[config.mk]
export PLATFORM = ihp-sg13g2
export DESIGN_NAME = mul_fu_arbiter
export DESIGN_NICKNAME = d
export VERILOG_FILES = /design/src/rtl/mul_arb_pkg.sv /design/src/rtl/mul_fu_arbiter_rr_arbiter.sv /design/src/rtl/mul_fu_arbiter.sv
export SDC_FILE = /design/constraint.sdc
export NUM_CORES = 1
export LEC_CHECK = 0
export BUFFER_PORTS_ARGS = -buffer_cell sg13g2_buf_2
export CORE_ASPECT_RATIO = 2
export CORE_MARGIN = 20
export CORE_UTILIZATION = 41
export CTS_CLUSTER_SIZE = 6
export DETAILED_ROUTE_END_ITERATION = 6
export PLACE_DENSITY_LB_ADDON = 0.05
export REMOVE_ABC_BUFFERS = 1
export SKIP_CTS_REPAIR_TIMING = 1
export SYNTH_ARGS = -nofsm -noshare
export SYNTH_HDL_FRONTEND = slang
export SYNTH_HIERARCHICAL = 1
export SYNTH_SLANG_ARGS = --single-unit
[constraint.sdc]
create_clock -name clk -period 2 [get_ports clk]
set_input_delay 0.3 -clock clk [delete_from_list [all_inputs] [get_ports clk]]
set_output_delay 0.3 -clock clk [all_outputs]
set_load 0.05 [all_outputs]
[src/rtl/mul_arb_pkg.sv]
// Shared types and constants for the multiplier functional-unit arbiter.
package mul_arb_pkg;

    typedef enum logic [1:0] {
        IDLE = 2'd0,
        BUSY = 2'd1,
        DONE = 2'd2
    } state_t;

    localparam int OPW   = 16;
    localparam int PRODW = 32;

    function automatic int idx_width(input int n);
        return (n > 1) ? $clog2(n) : 1;
    endfunction

endpackage

[src/rtl/mul_fu_arbiter_rr_arbiter.sv]
// Combinational round-robin picker: first requester at or after rr_ptr wins.
module rr_arbiter
    import mul_arb_pkg::*;
#(
    parameter int NUM_REQ = 4,
    localparam int IW = idx_width(NUM_REQ)
) (
    input  logic [NUM_REQ-1:0] req,
    input  logic [IW-1:0]      rr_ptr,
    input  logic               enable,
    output logic [NUM_REQ-1:0] grant,
    output logic [IW-1:0]      grant_idx
);

    logic          found_s;
    logic [IW-1:0] pos_s;

    // Scan ports starting at the pointer, wrapping modulo NUM_REQ.
    always_comb begin
        grant     = '0;
        grant_idx = '0;
        found_s   = 1'b0;
        pos_s     = '0;
        for (int k = 0; k < NUM_REQ; k++) begin
            pos_s = IW'((int'(rr_ptr) + k) % NUM_REQ);
            if (enable && !found_s && req[pos_s]) begin
                grant[pos_s] = 1'b1;
                grant_idx    = pos_s;
                found_s      = 1'b1;
            end else begin
                found_s = found_s;
            end
        end
    end

endmodule

[src/rtl/mul_fu_arbiter.sv]
// Shares one external 16x16 multiplier between NUM_REQ issue ports and
// returns the product with its tag on a valid/ready writeback handshake.
module mul_fu_arbiter
    import mul_arb_pkg::*;
#(
    parameter int NUM_REQ    = 4,
    parameter int TAG_W      = 4,
    parameter int MUL_CYCLES = 3
) (
    input  logic                       clk,
    input  logic                       rst_n,
    input  logic                       flush,
    input  logic [NUM_REQ-1:0]         req_valid,
    output logic [NUM_REQ-1:0]         req_ready,
    input  logic [NUM_REQ*OPW-1:0]     req_a,
    input  logic [NUM_REQ*OPW-1:0]     req_b,
    input  logic [NUM_REQ*TAG_W-1:0]   req_tag,
    output logic [OPW-1:0]             mul_a,
    output logic [OPW-1:0]             mul_b,
    input  logic [PRODW:0]             mul_p,
    output logic                       res_valid,
    input  logic                       res_ready,
    output logic [PRODW-1:0]           res_data,
    output logic [TAG_W-1:0]           res_tag,
    output logic [$clog2(NUM_REQ)-1:0] res_src,
    output logic                       busy
);

    localparam int IW = $clog2(NUM_REQ);
    localparam int CW = (MUL_CYCLES > 1) ? $clog2(MUL_CYCLES) : 1;

    state_t        state_r;
    logic [CW-1:0] cnt_r;
    logic [IW-1:0] rr_ptr_r;

    logic               win_s;
    logic               accept_s;
    logic [NUM_REQ-1:0] grant_s;
    logic [IW-1:0]      grant_idx_s;
    logic [IW-1:0]      next_ptr_s;
    logic               unused_s;

    // Bit 32 of the product is always zero for unsigned 16x16.
    assign unused_s = mul_p[PRODW];

    // Grants are gated by reset so nothing is offered while held in reset.
    assign win_s = rst_n && !flush &&
                   ((state_r == IDLE) || ((state_r == DONE) && res_ready));

    rr_arbiter #(.NUM_REQ(NUM_REQ)) u_rr (
        .req       (req_valid),
        .rr_ptr    (rr_ptr_r),
        .enable    (win_s),
        .grant     (grant_s),
        .grant_idx (grant_idx_s)
    );

    assign req_ready = grant_s;
    assign accept_s  = |grant_s;

    // Pointer moves to the port after the one just granted.
    always_comb begin
        if (grant_idx_s == IW'(NUM_REQ - 1)) begin
            next_ptr_s = '0;
        end else begin
            next_ptr_s = grant_idx_s + IW'(1);
        end
    end

    // Control FSM; an accept in IDLE or DONE always restarts BUSY.
    always_ff @(posedge clk or negedge rst_n) begin
        if (!rst_n) begin
            state_r   <= IDLE;
            cnt_r     <= '0;
            rr_ptr_r  <= '0;
            mul_a     <= '0;
            mul_b     <= '0;
            res_data  <= '0;
            res_tag   <= '0;
            res_src   <= '0;
            res_valid <= 1'b0;
            busy      <= 1'b0;
        end else if (accept_s) begin
            mul_a     <= req_a[OPW*grant_idx_s +: OPW];
            mul_b     <= req_b[OPW*grant_idx_s +: OPW];
            res_tag   <= req_tag[TAG_W*grant_idx_s +: TAG_W];
            res_src   <= grant_idx_s;
            rr_ptr_r  <= next_ptr_s;
            cnt_r     <= CW'(MUL_CYCLES - 1);
            state_r   <= BUSY;
            res_valid <= 1'b0;
            busy      <= 1'b1;
        end else begin
            case (state_r)
                IDLE: begin
                    state_r   <= IDLE;
                    res_valid <= 1'b0;
                    busy      <= 1'b0;
                end
                BUSY: begin
                    if (flush) begin
                        state_r   <= IDLE;
                        res_valid <= 1'b0;
                        busy      <= 1'b0;
                    end else if (cnt_r == CW'(0)) begin
                        res_data  <= mul_p[PRODW-1:0];
                        state_r   <= DONE;
                        res_valid <= 1'b1;
                        busy      <= 1'b1;
                    end else begin
                        cnt_r     <= cnt_r - CW'(1);
                        state_r   <= BUSY;
                        res_valid <= 1'b0;
                        busy      <= 1'b1;
                    end
                end
                DONE: begin
                    // Flush or a completed handshake without a new accept.
                    if (flush || res_ready) begin
                        state_r   <= IDLE;
                        res_valid <= 1'b0;
                        busy      <= 1'b0;
                    end else begin
                        state_r   <= DONE;
                        res_valid <= 1'b1;
                        busy      <= 1'b1;
                    end
                end
                default: begin
                    state_r   <= IDLE;
                    res_valid <= 1'b0;
                    busy      <= 1'b0;
                end
            endcase
        end
    end

endmodule

==> out/results.ini <==
[placement]
place_congestion=0.642
dp_hpwl_mm=16.7
dp_slack_ps=-49.1
portBuffers=259
placed_area_um2=9820

[logic_synthesis]
synth_flop_cell=dfrbpq_1
ys_types=29
synth_top_cell_by_area=dfrbpq_1
yosysTopAreaCellShare_pct=51.9
synthCells=268
yosysSeqAreaShare_pct=51.9
ys_warn_count=4
syn-cell-area_um2=7270
ys_top_cells_by_area=dfrbpq_1, mux4_1, mux2_1, buf_8, nand2b_1
synth-seq-cells=77
postSynthAreaPerCell_um2=27.1

[detailed_routing]
num_vias=3301
highest_layer=Metal4
wl_metal4_um=249
wl_metal2_mm=9.79
ant_nets=0
metal3_length_mm=9.68
route.detailed.drc=0
drt_iter0_markers=239
routed_wl_mm=19.7
avgViaCountPerCell=5.78
routedWlPerCell_um=34.5
dr.pass1.iters=4

[clock_network]
htreeDepth=4
path_clk_slew_ps=30
cts_made_buffers=17
tritoncts=done
clkSinkCount=77
cts-root-buf=buf_8
clock_latency_ps=300
clockBufferDepth=2

[cells_and_area]
syn_to_final_growth_pct=45.6
layout.nets=755
final_util_pct=61.1
drive_above_1_share_pct=51.7
post-route-cell-area_um2=10600
antennaDiodeCount=0
fillers=854

[worst_hold_path]
hold_end=res_data[9]
holdPathStages=2
holdCritStartpoint=mul_p[9]
hold_path_class=input port to flop

[timing]
setup_violations=0
fin_crit_sh_pct=93.4
hold_viol_final=0
fanout_violations=1
skew_ps=9.58
finalHoldWorstSlack_ps=193
slew_violations=0
rsz0062_at_grt=false
finalWorstSetupSlack_ps=131
tightest_slew_ps=234
period_needed_ps=1870
maxSlewHeadroom_pct=90.7
clock.fmax_mhz=535

[status]
status=finished with violations
violations=max-fanout violations

[critical_path]
reg2reg_to=mul_a[15]
reg2reg_depth=10
cp_max_fo=8
worstSetupPathType=flop to flop
reg2reg_setup_slack_ps=130
worstPathArrival_ps=2040
timing.rr.start=state_r[0]
end_kind=flop
required_ps=2170
startpoint_type=flop

[floorplanning]
dieArea_um2=30600
die_height_um=228
core_area_um2=17300
start_util_pct=41.9
num_rows=49
die_w_um=134
io_pins=261
n_tap_cell=0

[grt]
grt_max_degree=17
grt-ovfl-total=0
grt_pass1_wl_mm=28.7
grt_pass1_vias=3715
antenna_found_initial=0
grt.total_usage_pct=8.91

[pwr]
ir_drop_uv=7780
p_leak_nw=515
p_per_area_nw_per_um2=768

[flow_run]
maxCapViolations=0

==> kinds of logic (layout without fill, tap and decap cells) <==
family	Yosys count	count (layout)	synth area share, %
flip-flops	77	77	51.9
XOR/XNOR	1	1	0.200
AO/OA/AOI/OAI	21	21	2.82
buffers and inverters	22	325	3.12
AND/OR/NAND/NOR	40	40	5.41
multiplexers	107	107	36.6
==> registers in the layout, summed over array words and instances, names as in the netlist <==
register,cells
busy,1
cnt_r,2
mul_a,16
mul_b,16
res_data,32
res_src,2
res_tag,4
res_valid,1
rr_ptr_r,2
state_r,1
==> layer usage <==
layer / up-vias / global-route usage (%)
Metal1: 1732 / -
Metal2: 1511 / 21.1
Metal3: 58 / 15.1
Metal4: 0 / 0.0772
Metal5: - / 0
==> cell usage after synthesis (all sizes together) (3+ instances only) <==
cell / count
mux4: 36
dfrbpq: 77
inv: 3
nand3: 5
a21oi: 9
nand2: 3
nor2: 6
mux2: 71
o21ai: 9
or2: 3
buf: 19
nand2b: 9
==> worst max-delay path, stage by stage, from the launching register on <==
cell and delay (ps):
dfrbpq_1 190, nor2_1 90, and3_1 210, buf_1 120
nand4_1 110, a21oi_1 120, or2_1 120, or4_1 130
buf_1 210, buf_1 250, mux2_1 210
==> area by class of cell <==
cell class	instances	area (um2)	share of cell area, %
clock buffer	17	749	7.08
clock inverter	3	16.3	0.154
inverter	3	16.3	0.154
multi-input combinational	169	3270	30.9
sequential	77	3770	35.6
timing repair buffer	302	2760	26.1
==> worst max-delay path by stage <==
stage                     from        end  cells after the start
floorplan            res_valid   mul_a[0]                      6
global placement         flush  mul_a[15]                     11
detailed placement       flush   mul_a[1]                     11
CTS                 state_r[0]  mul_a[15]                     10
global route         res_valid  mul_a[15]                     10
finish              state_r[0]  mul_a[15]                     10
==> through the flow <==
stage	TNS (ps)	power (mW)	instances
floorplan	-111790	5.57	249
global placement	-67.7	6.45	551
detailed placement	-811	6.48	551
CTS	0	8.21	571
global route	0	8.47	571
finish	0	8.13	571
==> power by group <==
group          total [mW]  switching [mW]  internal (mW)
combinational        3.09            1.84           1.25
sequential           3.34           0.240           3.10
clock                1.70           0.500           1.20
==> cell usage in the layout, fill, tap and decap left out, types with 2 or more instances in the layout <==
master      n
and3_1      2
inv_1       6
nor3_1      2
mux4_1     36
dfrbpq_1   77
nor2_1      6
a21oi_1     8
buf_16     16
buf_4       3
or2_1       2
buf_1      28
nand2b_1    9
mux2_1     71
or3_1       2
buf_2     267
or4_1       2
a21o_1      2
nand3_1     5
nor2b_1     2
nand2_1     2
o21ai_1     9
buf_8       5
Power figures use the tool's default switching activity.
